**src/rtl/uart_pkg.sv**
```systemverilog
// Shared definitions for the UART transmit path: drain FSM states and default FIFO depth.
package uart_pkg;

    localparam int UART_FIFO_ADDR_WIDTH = 4;

    typedef enum logic [1:0] {
        IDLE        = 2'd0,
        STROBE      = 2'd1,
        WAIT_ACCEPT = 2'd2,
        WAIT_DONE   = 2'd3
    } tx_state_e;

endpackage

```
**src/rtl/uart_byte_fifo.sv**
```systemverilog
// Byte FIFO with registered occupancy flags and a sticky overflow flag.
// Read data is the byte at rd_ptr, presented combinationally for the drain FSM to capture.
module uart_byte_fifo
    import uart_pkg::*;
#(
    parameter int ADDR_WIDTH = UART_FIFO_ADDR_WIDTH
) (
    input  logic                  clock_i,
    input  logic                  reset_i,
    input  logic [7:0]            data_i,
    input  logic                  push_i,
    input  logic                  pop_i,
    output logic [7:0]            rd_data_o,
    output logic                  full_o,
    output logic                  empty_o,
    output logic [ADDR_WIDTH:0]   count_o,
    output logic                  overflow_o
);

    localparam int                  DEPTH     = 2 ** ADDR_WIDTH;
    localparam logic [ADDR_WIDTH:0] DEPTH_CNT = (ADDR_WIDTH + 1)'(DEPTH);
    localparam logic [ADDR_WIDTH:0] CNT_ONE   = (ADDR_WIDTH + 1)'(1);
    localparam logic [ADDR_WIDTH-1:0] PTR_ONE = (ADDR_WIDTH)'(1);

    logic [7:0]            mem [DEPTH];
    logic [ADDR_WIDTH-1:0] wr_ptr;
    logic [ADDR_WIDTH-1:0] rd_ptr;
    logic [ADDR_WIDTH:0]   count;
    logic [ADDR_WIDTH:0]   count_n;
    logic                  push_ok;
    logic                  pop_ok;

    // A push while full is dropped even if a pop lands on the same edge.
    assign push_ok = push_i && !full_o;
    assign pop_ok  = pop_i && !empty_o;

    always_comb begin
        count_n = count;
        if (push_ok && !pop_ok) begin
            count_n = count + CNT_ONE;
        end else if (!push_ok && pop_ok) begin
            count_n = count - CNT_ONE;
        end
    end

    always_ff @(posedge clock_i) begin
        if (push_ok) begin
            mem[wr_ptr] <= data_i;
        end
    end

    always_ff @(posedge clock_i) begin
        if (!reset_i) begin
            wr_ptr     <= '0;
            rd_ptr     <= '0;
            count      <= '0;
            full_o     <= 1'b0;
            empty_o    <= 1'b1;
            overflow_o <= 1'b0;
        end else begin
            if (push_ok) begin
                wr_ptr <= wr_ptr + PTR_ONE;
            end
            if (pop_ok) begin
                rd_ptr <= rd_ptr + PTR_ONE;
            end
            count   <= count_n;
            full_o  <= (count_n == DEPTH_CNT);
            empty_o <= (count_n == '0);
            if (push_i && full_o) begin
                overflow_o <= 1'b1;
            end
        end
    end

    assign count_o   = count;
    assign rd_data_o = mem[rd_ptr];

endmodule

```
**src/rtl/uart_tx_fifo.sv**
```systemverilog
// Transmit FIFO that drains bytes into a UART transmitter one at a time.
// Transmitter handshake: tx_write_o low offers tx_data_o; it stays low until tx_busy_i=1 is
// seen (accept), and the next byte is offered only after tx_busy_i has returned to 0.
module uart_tx_fifo
    import uart_pkg::*;
#(
    parameter int ADDR_WIDTH = UART_FIFO_ADDR_WIDTH
) (
    input  logic                  clock_i,
    input  logic                  reset_i,
    input  logic [7:0]            data_i,
    input  logic                  push_i,
    output logic                  full_o,
    output logic                  empty_o,
    output logic [ADDR_WIDTH:0]   count_o,
    output logic                  overflow_o,
    output logic [7:0]            tx_data_o,
    output logic                  tx_write_o,
    input  logic                  tx_busy_i,
    output tx_state_e             state_o
);

    tx_state_e  state;
    tx_state_e  state_n;
    logic       pop;
    logic       write_n;
    logic [7:0] rd_data;

    uart_byte_fifo #(
        .ADDR_WIDTH (ADDR_WIDTH)
    ) u_fifo (
        .clock_i    (clock_i),
        .reset_i    (reset_i),
        .data_i     (data_i),
        .push_i     (push_i),
        .pop_i      (pop),
        .rd_data_o  (rd_data),
        .full_o     (full_o),
        .empty_o    (empty_o),
        .count_o    (count_o),
        .overflow_o (overflow_o)
    );

    always_comb begin
        state_n = state;
        pop     = 1'b0;
        case (state)
            IDLE: begin
                if (!empty_o && !tx_busy_i) begin
                    pop     = 1'b1;
                    state_n = STROBE;
                end
            end
            STROBE:      state_n = WAIT_ACCEPT;
            WAIT_ACCEPT: if (tx_busy_i) state_n = WAIT_DONE;
            WAIT_DONE:   if (!tx_busy_i) state_n = IDLE;
            default:     state_n = IDLE;
        endcase
        // Strobe is registered, so it follows the state being entered on this edge.
        write_n = !((state_n == STROBE) || (state_n == WAIT_ACCEPT));
    end

    always_ff @(posedge clock_i) begin
        if (!reset_i) begin
            state      <= IDLE;
            tx_write_o <= 1'b1;
            tx_data_o  <= 8'h00;
        end else begin
            state      <= state_n;
            tx_write_o <= write_n;
            if (pop) begin
                tx_data_o <= rd_data;
            end
        end
    end

    assign state_o = state;

endmodule

```
**config.mk**
```make
export PLATFORM = ihp-sg13g2
export DESIGN_NAME = uart_tx_fifo
export DESIGN_NICKNAME = d
export VERILOG_FILES = /design/src/rtl/uart_pkg.sv /design/src/rtl/uart_byte_fifo.sv /design/src/rtl/uart_tx_fifo.sv
export SDC_FILE = /design/constraint.sdc
export NUM_CORES = 1
export LEC_CHECK = 0
export BUFFER_PORTS_ARGS = -buffer_cell sg13g2_buf_2
export CAP_MARGIN = 20
export CORE_ASPECT_RATIO = 1.4
export CORE_MARGIN = 20
export CORE_UTILIZATION = 25
export DETAILED_ROUTE_END_ITERATION = 8
export PLACE_DENSITY = 0.36
export SYNTH_ARGS = -nofsm -noshare
export SYNTH_HDL_FRONTEND = slang
export SYNTH_SLANG_ARGS = --single-unit
```
**constraint.sdc**
```tcl
create_clock -name clock_i -period 1.65 [get_ports clock_i]
set_clock_uncertainty 0.15 [all_clocks]
set_input_delay 0.33 -clock clock_i [delete_from_list [all_inputs] [get_ports clock_i]]
set_output_delay 0.33 -clock clock_i [all_outputs]
set_load 0.02 [all_outputs]
```
Word level (Yosys, flattened, before mapping)
Memories as Yosys holds them, arrays and structs flattened. A register that Yosys moved wholly into a read port is not among the register bits.
Index checks and enable logic that the tools add are counted.
W data, S select, Z words.
- bits of input ports: 12
- memories: 1
- logic and storage cells: 45
- bits in registers: 19
- output and inout port bits: 19
- bits in writable memories: 128
- multiplexer cells: 10
- reduce and logical (&&, ||, !) cells: 16
- eq/ne operators: 6
- $add $sub $neg: 4
- memories (name ; depth ; width ; read ports ; clocked after memory_dff ; wr ports ; line ; RTL):
    u_fifo.mem ; 16 ; 8 ; 1 ; 1 ; 1 ; uart_byte_fifo.sv:25 ; logic [7:0] mem [DEPTH];
- operator list (cell ; number):
    $mux W5 ; 2
    $add A4 B1 Y4 const B ; 2
    $pmux W2 S4 ; 1
    $logic_not A1 Y1 ; 7
    $eq A2 B2 Y1 const B ; 3
    $logic_and A1 B1 Y1 ; 6
    $mux W2 ; 3
    $add A5 B1 Y5 const B ; 1
    $eq A5 B5 Y1 const B ; 1
    $logic_not A5 Y1 ; 1
    $sub A5 B1 Y5 const B ; 1
    $eq A2 B1 Y1 const B ; 2
    $mux W1 ; 4
    $logic_not A2 Y1 ; 1
    $logic_or A1 B1 Y1 ; 1

Logic depth before layout (Yosys ltp)
Gate-level depths: netlist (run 1).
- word-level depth: 9
- gate-level depth with buffers: 7
- mapped depth without buffers: 4

Cells and area by module
A second synthesis (run 1) with hierarchy kept.
- cells, all modules: 536
- area total of the unflattened synthesis: 13491.3 um^2
- modules (own cells, without submodules) (module ; seq. area each (um^2) ; times used ; area an instance (um^2) ; cells each):
    uart_byte_fifo ; 7250.3 ; 1 ; 12591.3 ; 487
    uart_tx_fifo ; 538.9 ; 1 ; 899.9 ; 49

Least setup slack after synthesis (run 1)
OpenSTA, ideal clock, no wires.
- path type: input to register
- start point: input push_i
- end point: memory u_fifo.mem[3][0]
- required time: 1.378 ns
- library setup time: 0.122 ns
- setup slack: 0.282 ns
- path buffers: 3
- arrival: 1.096 ns
- cell stages on the path: 7
- cell sequence: nor2b_2 > buf_4 > nand3_1 > buf_4 > nor3_1 > buf_2 > mux2_1
- longest elaborated chain between the ends: 3
- ends and longest elaborated chain (what ; line ; RTL):
    start, declared ; uart_tx_fifo.sv:12 ; input logic push_i,
    $logic_and A1 B1 Y1 ; uart_byte_fifo.sv:34 ; assign push_ok = push_i && !full_o;
    $mux W1 ; uart_byte_fifo.sv:47 ; if (push_ok) begin
    $mux W1 (implied by the code) ; uart_byte_fifo.sv:48 ; mem[wr_ptr] <= data_i;
    end, declared ; uart_byte_fifo.sv:25 ;
Every way passes these cells.

==> impl_metrics.env, run 1 <==
export IMPL_critPathLaunchType="register"
export IMPL_synthCells=509
export IMPL_nWellTaps=0
export IMPL_final_antenna_net_count=0
export IMPL_cp_arrival_ns=1.55
export IMPL_drc=0
export IMPL_yosys_register_bits=155
export IMPL_grt_pass1_wl_um=38560
export IMPL_multiInputGateArea_um2=4986
export IMPL_hpwl_um=19260
export IMPL_layoutNonFillerInstCount=760
export IMPL_critPathKind="register to register"
export IMPL_power_density_nw_per_um2=661.4
export IMPL_cts_buffers=49
export IMPL_clock_sinks=155
export IMPL_maxSlewHeadroom=0.8672
export IMPL_io_pins=31
export IMPL_outcome="finished, violations left"
export IMPL_period_share=0.8782
export IMPL_crit_fanout=8
export IMPL_endpoint_kind="register"
export IMPL_drtIter0Drc=178
export IMPL_grt_pass1_vias=4933
export IMPL_cts_root_buf="buf_8"
export IMPL_cts_tree="done"
export IMPL_area_delta_synth_final_pct=23.70
export IMPL_timing_fmax_mhz=690.1
export IMPL_avgSynthCellArea_um2=25.93
export IMPL_maxCapViolations=0
export IMPL_hold_viol=0
export IMPL_avgRoutedWirePerCell_um=34.28
export IMPL_power_switching_mw=1.833
export IMPL_rsz0062_at_grt="no"
export IMPL_dr_total_vias=4342
export IMPL_core_rowCount=71
export IMPL_fin_nets=769
export IMPL_antenna_found_initial=0
export IMPL_n_fill_cell=3331
export IMPL_die_y_um=311.9
export IMPL_post_place_ws_ns=-0.05868
export IMPL_die_w_um=234.2
export IMPL_diodes=0
export IMPL_die_area_um2=73030
export IMPL_drv_fanout=1
export IMPL_pwr_share_comb=0.086
export IMPL_hp_class="primary input to register"
export IMPL_io_buffers=30
export IMPL_dpl_cell_area_um2=14750
export IMPL_start_util=0.2536
export IMPL_crit_required_ns=1.75
export IMPL_p_int_mw=8.962
export IMPL_final_cell_mix="dfrbpq_1 (155), tiehi (155), mux2_1 (128), buf_8 (43), buf_2 (41)"
export IMPL_p_sw_frac=0.1697
export IMPL_drive_above_1_share=0.1461
export IMPL_cts_resized=0
export IMPL_hold_ws_ns=0.03416
export IMPL_finalMaxSlewViolations=0
export IMPL_yosysWarnings=1
export IMPL_place_gp_congestion=0.4739
export IMPL_synth_distinct_cells=32
export IMPL_cts_buffer_depth=3
export IMPL_clk_latency_ns=0.37
export IMPL_wirelength_um=26050
export IMPL_place_inst=703
export IMPL_firstDrtPassIters=4
export IMPL_grt_overflow_total=0
export IMPL_layout_min_cycle_time_ns=1.449
export IMPL_grt_util_all_layers=0.04903
export IMPL_fin_ws_ns=0.2009
export IMPL_path_clk_slew_ns=0.03
export IMPL_power_frac_seq=0.529
export IMPL_tightest_slew_ns=0.3330
export IMPL_yosysSeqAreaShare=0.5753
export IMPL_vdd_ir_drop_max_mv=30.39
export IMPL_htreeDepth=5
export IMPL_violations="fanout limit"
export IMPL_fin_util=0.3137
export IMPL_avgViaCountPerCell=5.713
export IMPL_grt_max_degree=17
export IMPL_clock_power_share=0.385
export IMPL_final_area_um2=16330
export IMPL_power_leakage_nw=2329
export IMPL_core_region_area_um2=52040
export IMPL_register_area_um2=7593
export IMPL_syn_area_um2=13200
export IMPL_setup_violations=0
cell usage after synthesis:
master	number	share of area
dfrbpq_1	155	0.58
mux2_1	128	0.18
mux4_1	40	0.12
buf_1	25	0.014
buf_2	25	0.017
nand2_1	24	0.013
a21oi_1	19	0.013
nor2_1	19	0.010
nor3_1	8	0.0055
nand3_1	7	0.0048
buf_8	5	0.0089
inv_1	5	0.0021
nand4_1	5	0.0041
and2_1	4	0.0027
buf_4	4	0.0044
o21ai_1	4	0.0027
xor2_1	4	0.0044
and3_1	3	0.0029
nand2b_1	3	0.0021
nor2b_1	3	0.0021
xnor2_1	3	0.0033
a21o_1	2	0.0019
a221oi_1	2	0.0022
nand3b_1	2	0.0019
nor4_1	2	0.0016
or4_1	2	0.0022
nand2_2	1	0.00082
nor2b_2	1	0.00096
nor4_2	1	0.0016
or2_1	1	0.00069
or3_1	1	0.00096
tiehi	1	0.00055
timing repair:
action                    in CTS  in global routing
hold endpoints to repair       6                  0
hold buffers                   3                  0
setup buffers                  0                  0
critical path, cell delays in order (launching register included):
cell and delay, ns:
dfrbpq_1 0.38, buf_4 0.25, mux4_1 0.21, mux4_1 0.22, nand2_1 0.05, a21oi_1 0.06
through the flow:
step / TNS (ns) / power, mW
3_5_place_dp: -0.3019 / 6.690
3_3_place_gp: -0.3481 / 6.683
2_1_floorplan: 0 / 6.409
4_1_cts: 0 / 10.92
5_1_grt: 0 / 11.20
6_report: 0 / 10.80
flip-flops by register name, indices dropped and copies added (netlist names), 2 cells and up:
| signal | cells |
|---|---|
| state_o | 2 |
| u_fifo.count_o | 5 |
| u_fifo.rd_ptr | 4 |
| u_fifo.wr_ptr | 4 |
| tx_data_o | 8 |
| u_fifo.mem | 128 |
power groups by stage:
stage	combinational [mW]	clock (mW)	sequential, mW
2_1_floorplan	0.677	0	5.73
3_3_place_gp	0.925	0	5.76
3_5_place_dp	0.929	0	5.76
4_1_cts	0.943	4.25	5.72
5_1_grt	1.01	4.44	5.75
6_report	0.926	4.16	5.72
cells by family after synthesis:
group           share of synthesized area
xor+xnor                         0.007699
other cells                     0.0005499
buf+inv                           0.04633
compound gates                    0.01993
simple gates                      0.05870
mux                                0.2914
flops                              0.5753
worst paths after layout:
| kind | start | to | slack [ns] | cells past startpoint |
|---|---|---|---|---|
| max | u_fifo.rd_ptr[2]$_SDFFE_PN0P_ | tx_data_o[5]$_SDFFE_PN0P_ | 0.20 | 5 |
| min | tx_busy_i | state_o[0]$_SDFF_PN0_ | 0.03 | 3 |
| max reg2reg | u_fifo.rd_ptr[2]$_SDFFE_PN0P_ | tx_data_o[5]$_SDFFE_PN0P_ | 0.20 | 5 |
| min reg2reg | u_fifo.overflow_o$_SDFFE_PN0P_ | u_fifo.overflow_o$_SDFFE_PN0P_ | 0.14 | 2 |
metal layers:
| metal | global-route usage | routed length (µm) | share of wire | vias to the layer above |
|---|---|---|---|---|
| Metal5 | 0 | 0 | 0 | - |
| Metal4 | 0 | 245 | 0.0094 | 0 |
| Metal3 | 0.07983 | 11680 | 0.45 | 28 |
| Metal2 | 0.1203 | 14130 | 0.54 | 1971 |
| Metal1 | - | - | - | 2343 |
final cells by class:
type	instances	area share
Inverter	5	0.001667
Timing Repair Buffer	102	0.06513
Multi-Input combinational cell	289	0.3054
Clock buffer	49	0.09213
Sequential cell	155	0.4651
Tie cell	155	0.06890
Clock inverter	5	0.001667
(Power assumes the default switching activity.)
==> run 2: changes to the inputs <==
ABC_AREA = 1   (was not set)
==> impl_metrics.env, run 2 <==
export IMPL_core_region_area_um2=52300
export IMPL_synthMuxAreaShare=0
export IMPL_syn_area_um2=13330
export IMPL_max_stage_delay_ns=0.36
export IMPL_crit_family="simple AND/OR/NAND/NOR gates"
export IMPL_die_y_um=313.2
export IMPL_tightest_slew_ns=0.3414
export IMPL_metal4_usage=0
export IMPL_ys_flop_type="dfrbpq_1"
export IMPL_final_antenna_net_count=0
export IMPL_grt_overflow_total=0
export IMPL_cts_root_buf="buf_8"
export IMPL_firstDrtPassIters=4
export IMPL_clock_sinks=155
export IMPL_die_area_um2=73660
export IMPL_finalMaxSlewViolations=0
export IMPL_final_common_cell="nand2_1"
export IMPL_yosysSeqAreaShare=0.5695
export IMPL_final_cell_mix="nand2_1 (172), dfrbpq_1 (155), tiehi (155), o21ai_1 (134), nand3_1 (86)"
export IMPL_wirelength_um=32430
export IMPL_cpMaxStageDelayCell="dlygate4sd3_1"
export IMPL_grt_max_degree=17
export IMPL_cts_buffers=49
export IMPL_maxSlewHeadroom=0.8639
export IMPL_core_rowCount=71
export IMPL_drv_fanout=1
export IMPL_fin_ws_ns=0.1321
export IMPL_power_frac_seq=0.525
export IMPL_io_pins=31
export IMPL_wl_metal2_um=17610
export IMPL_yosysWarnings=1
export IMPL_use_metal2=0.1480
export IMPL_diodes=0
export IMPL_cp_arrival_ns=1.62
export IMPL_synth_comb_area_leader="simple AND/OR/NAND/NOR gates"
export IMPL_antenna_found_initial=0
export IMPL_dpl_cell_area_um2=15260
export IMPL_setup_violations=0
export IMPL_yosysTopAreaCell="dfrbpq_1"
export IMPL_die_w_um=235.2
export IMPL_wl_metal4_um=370
export IMPL_violations="fanout limit"
export IMPL_busiest_layer="Metal2"
export IMPL_endpoint_kind="register"
export IMPL_synthSimpleGateAreaFrac=0.2484
export IMPL_critPathLaunchType="primary input"
export IMPL_nWellTaps=0
export IMPL_hp_class="primary input to register"
export IMPL_vdd_ir_drop_max_mv=9.775
export IMPL_avgSynthCellArea_um2=16.26
export IMPL_synthCells=820
export IMPL_synthTopCellsByCount="nand2_1 (172), dfrbpq_1 (155), o21ai_1 (134)"
export IMPL_reg2reg_slack_ns=0.15
export IMPL_p_int_mw=8.786
export IMPL_largest_reg_flops=128
export IMPL_avgViaCountPerCell=5.451
export IMPL_power_switching_mw=2.036
export IMPL_layout_min_cycle_time_ns=1.518
export IMPL_grt_pass1_wl_um=48690
export IMPL_drtIter0Drc=222
export IMPL_path_clk_slew_ns=0.03
export IMPL_period_share=0.9199
export IMPL_crit_required_ns=1.75
export IMPL_timing_fmax_mhz=658.8
export IMPL_cts_tree="done"
export IMPL_crit_fanout=7
export IMPL_synth_distinct_cells=26
export IMPL_grt_pass1_vias=6588
export IMPL_power_leakage_nw=2291
export IMPL_critPathKind="primary input to register"
export IMPL_area_delta_synth_final_pct=26.24
export IMPL_post_place_ws_ns=-0.01705
export IMPL_routed_wl_metal3_um=14450
export IMPL_crit_top_cell="nand2_1"
export IMPL_rsz0062_at_grt="no"
export IMPL_hold_viol=0
export IMPL_p_sw_frac=0.1881
export IMPL_grt_util_all_layers=0.06055
export IMPL_final_area_um2=16830
export IMPL_avgRoutedWirePerCell_um=28.98
export IMPL_cts_buffer_depth=3
export IMPL_cp_cell_sequence="dlygate4sd3_1 > buf_2 > nor2_2 > nand2_1 > buf_4 > nor3_1 > nand2_1 > nand2_1 > xnor2_1 > nor2_1 > nor2b_1"
export IMPL_place_gp_congestion=0.4641
export IMPL_synth_top_area_share=0.5695
export IMPL_drive_above_1_share=0.1448
export IMPL_yosys_register_bits=155
export IMPL_dr_total_vias=6100
export IMPL_fin_nets=1128
export IMPL_hpwl_um=24840
export IMPL_power_density_nw_per_um2=643.1
export IMPL_path_buf_inv=3
export IMPL_postCtsSetupBuffers=0
export IMPL_synthXorXnorAreaFrac=0.001089
export IMPL_maxCapViolations=0
export IMPL_clock_power_share=0.390
export IMPL_pwr_share_comb=0.085
export IMPL_htreeDepth=5
export IMPL_synth_area_top_cells="dfrbpq_1 (57%), nand2_1 (9.4%), o21ai_1 (9.1%), nand3_1 (5.9%), nand2b_1 (4.3%)"
export IMPL_outcome="finished, violations left"
export IMPL_top_register="u_fifo.mem"
export IMPL_metal3_usage=0.09898
export IMPL_io_buffers=30
export IMPL_drc=0
export IMPL_start_util=0.2549
export IMPL_synth_compound_area_frac=0.1306
export IMPL_clk_latency_ns=0.38
export IMPL_fin_tns_setup_ns=0
export IMPL_yosysMostFrequentCell="nand2_1"
## run 2: changes by cell type after synthesis, sizes merged, moves of 11 or more
cell	previous run	this run
nand2	25	192
o21ai	4	134
mux2	128	0
nand3	7	86
nand2b	3	63
mux4	40	0
a21oi	19	54
inv	5	26
nor2	19	30
## run 2: worst register-to-register path, delay by kind of cell, from the launching register on
kind,cells,stage delay [ns]
buf+inv,3,0.38
simple gates,3,0.42
flops,1,0.22
compound gates,2,0.21
## run 2: through the flow
| stage | total power, mW | std cells | util | hold WS, ns |
|---|---|---|---|---|
| final | 10.82 | 1119 | 0.3218 | 0.02812 |
| after global routing | 11.27 | 1119 | 0.3218 | 0.02042 |
| after CTS | 10.95 | 1119 | 0.3216 | 0.002615 |
| after detailed placement | 6.677 | 1063 | 0.2917 | 0.1289 |
| after global placement | 6.685 | 1063 | 0.2917 | 0.1261 |
| after floorplan | 6.274 | 974 | - | 0.1156 |
## run 2: final timing paths
check	end	from	cells after the start
max	u_fifo.full_o$_SDFF_PN0_	tx_busy_i	11
min	u_fifo.overflow_o$_SDFFE_PN0P_	push_i	3
max reg2reg	tx_data_o[1]$_SDFFE_PN0P_	u_fifo.rd_ptr[1]$_SDFFE_PN0P_	8
min reg2reg	u_fifo.mem[5][7]$_DFFE_PP_	u_fifo.mem[5][7]$_DFFE_PP_	2
## run 2: power by group through the flow
stage / clock (mW) / combinational [mW] / sequential, mW
CTS: 4.30 / 0.951 / 5.69
detailed placement: 0 / 0.945 / 5.73
global placement: 0 / 0.950 / 5.74
finish: 4.22 / 0.924 / 5.68
floorplan: 0 / 0.563 / 5.71
global route: 4.49 / 1.07 / 5.71
## run 2: layout make-up
type	count	area (µm²)
multi-input combinational	588	5068
tie	155	1125
fill	3502	35470
clock buffer	49	1504
clock inverter	5	27.22
sequential	155	7593
timing repair buffer	141	1344
inverter	26	168.7
## run 2: repair_timing
action                                  in CTS  in global routing
resized for setup                            1                  3
pin swaps                                    1                  0
hold buffers                                 2                  0
endpoints found under the setup margin       1                  3
hold endpoints to repair                     3                  0
## run 2: logic make-up (layout without fill, tap and decap cells)
family / count (synthesis) / in the layout
other: 1 / 155
AOI/OAI and AO/OA: 191 / 191
and+or+nand+nor: 396 / 396
buffers and inverters: 76 / 221
DFF: 155 / 155
xor gates and xnor gates: 1 / 1
## run 2: routing by layer
layer   part of all wire  up-vias
Metal4             0.011        0
Metal5                 0        -
Metal1                 -     3302
Metal3              0.45       37
Metal2              0.54     2761
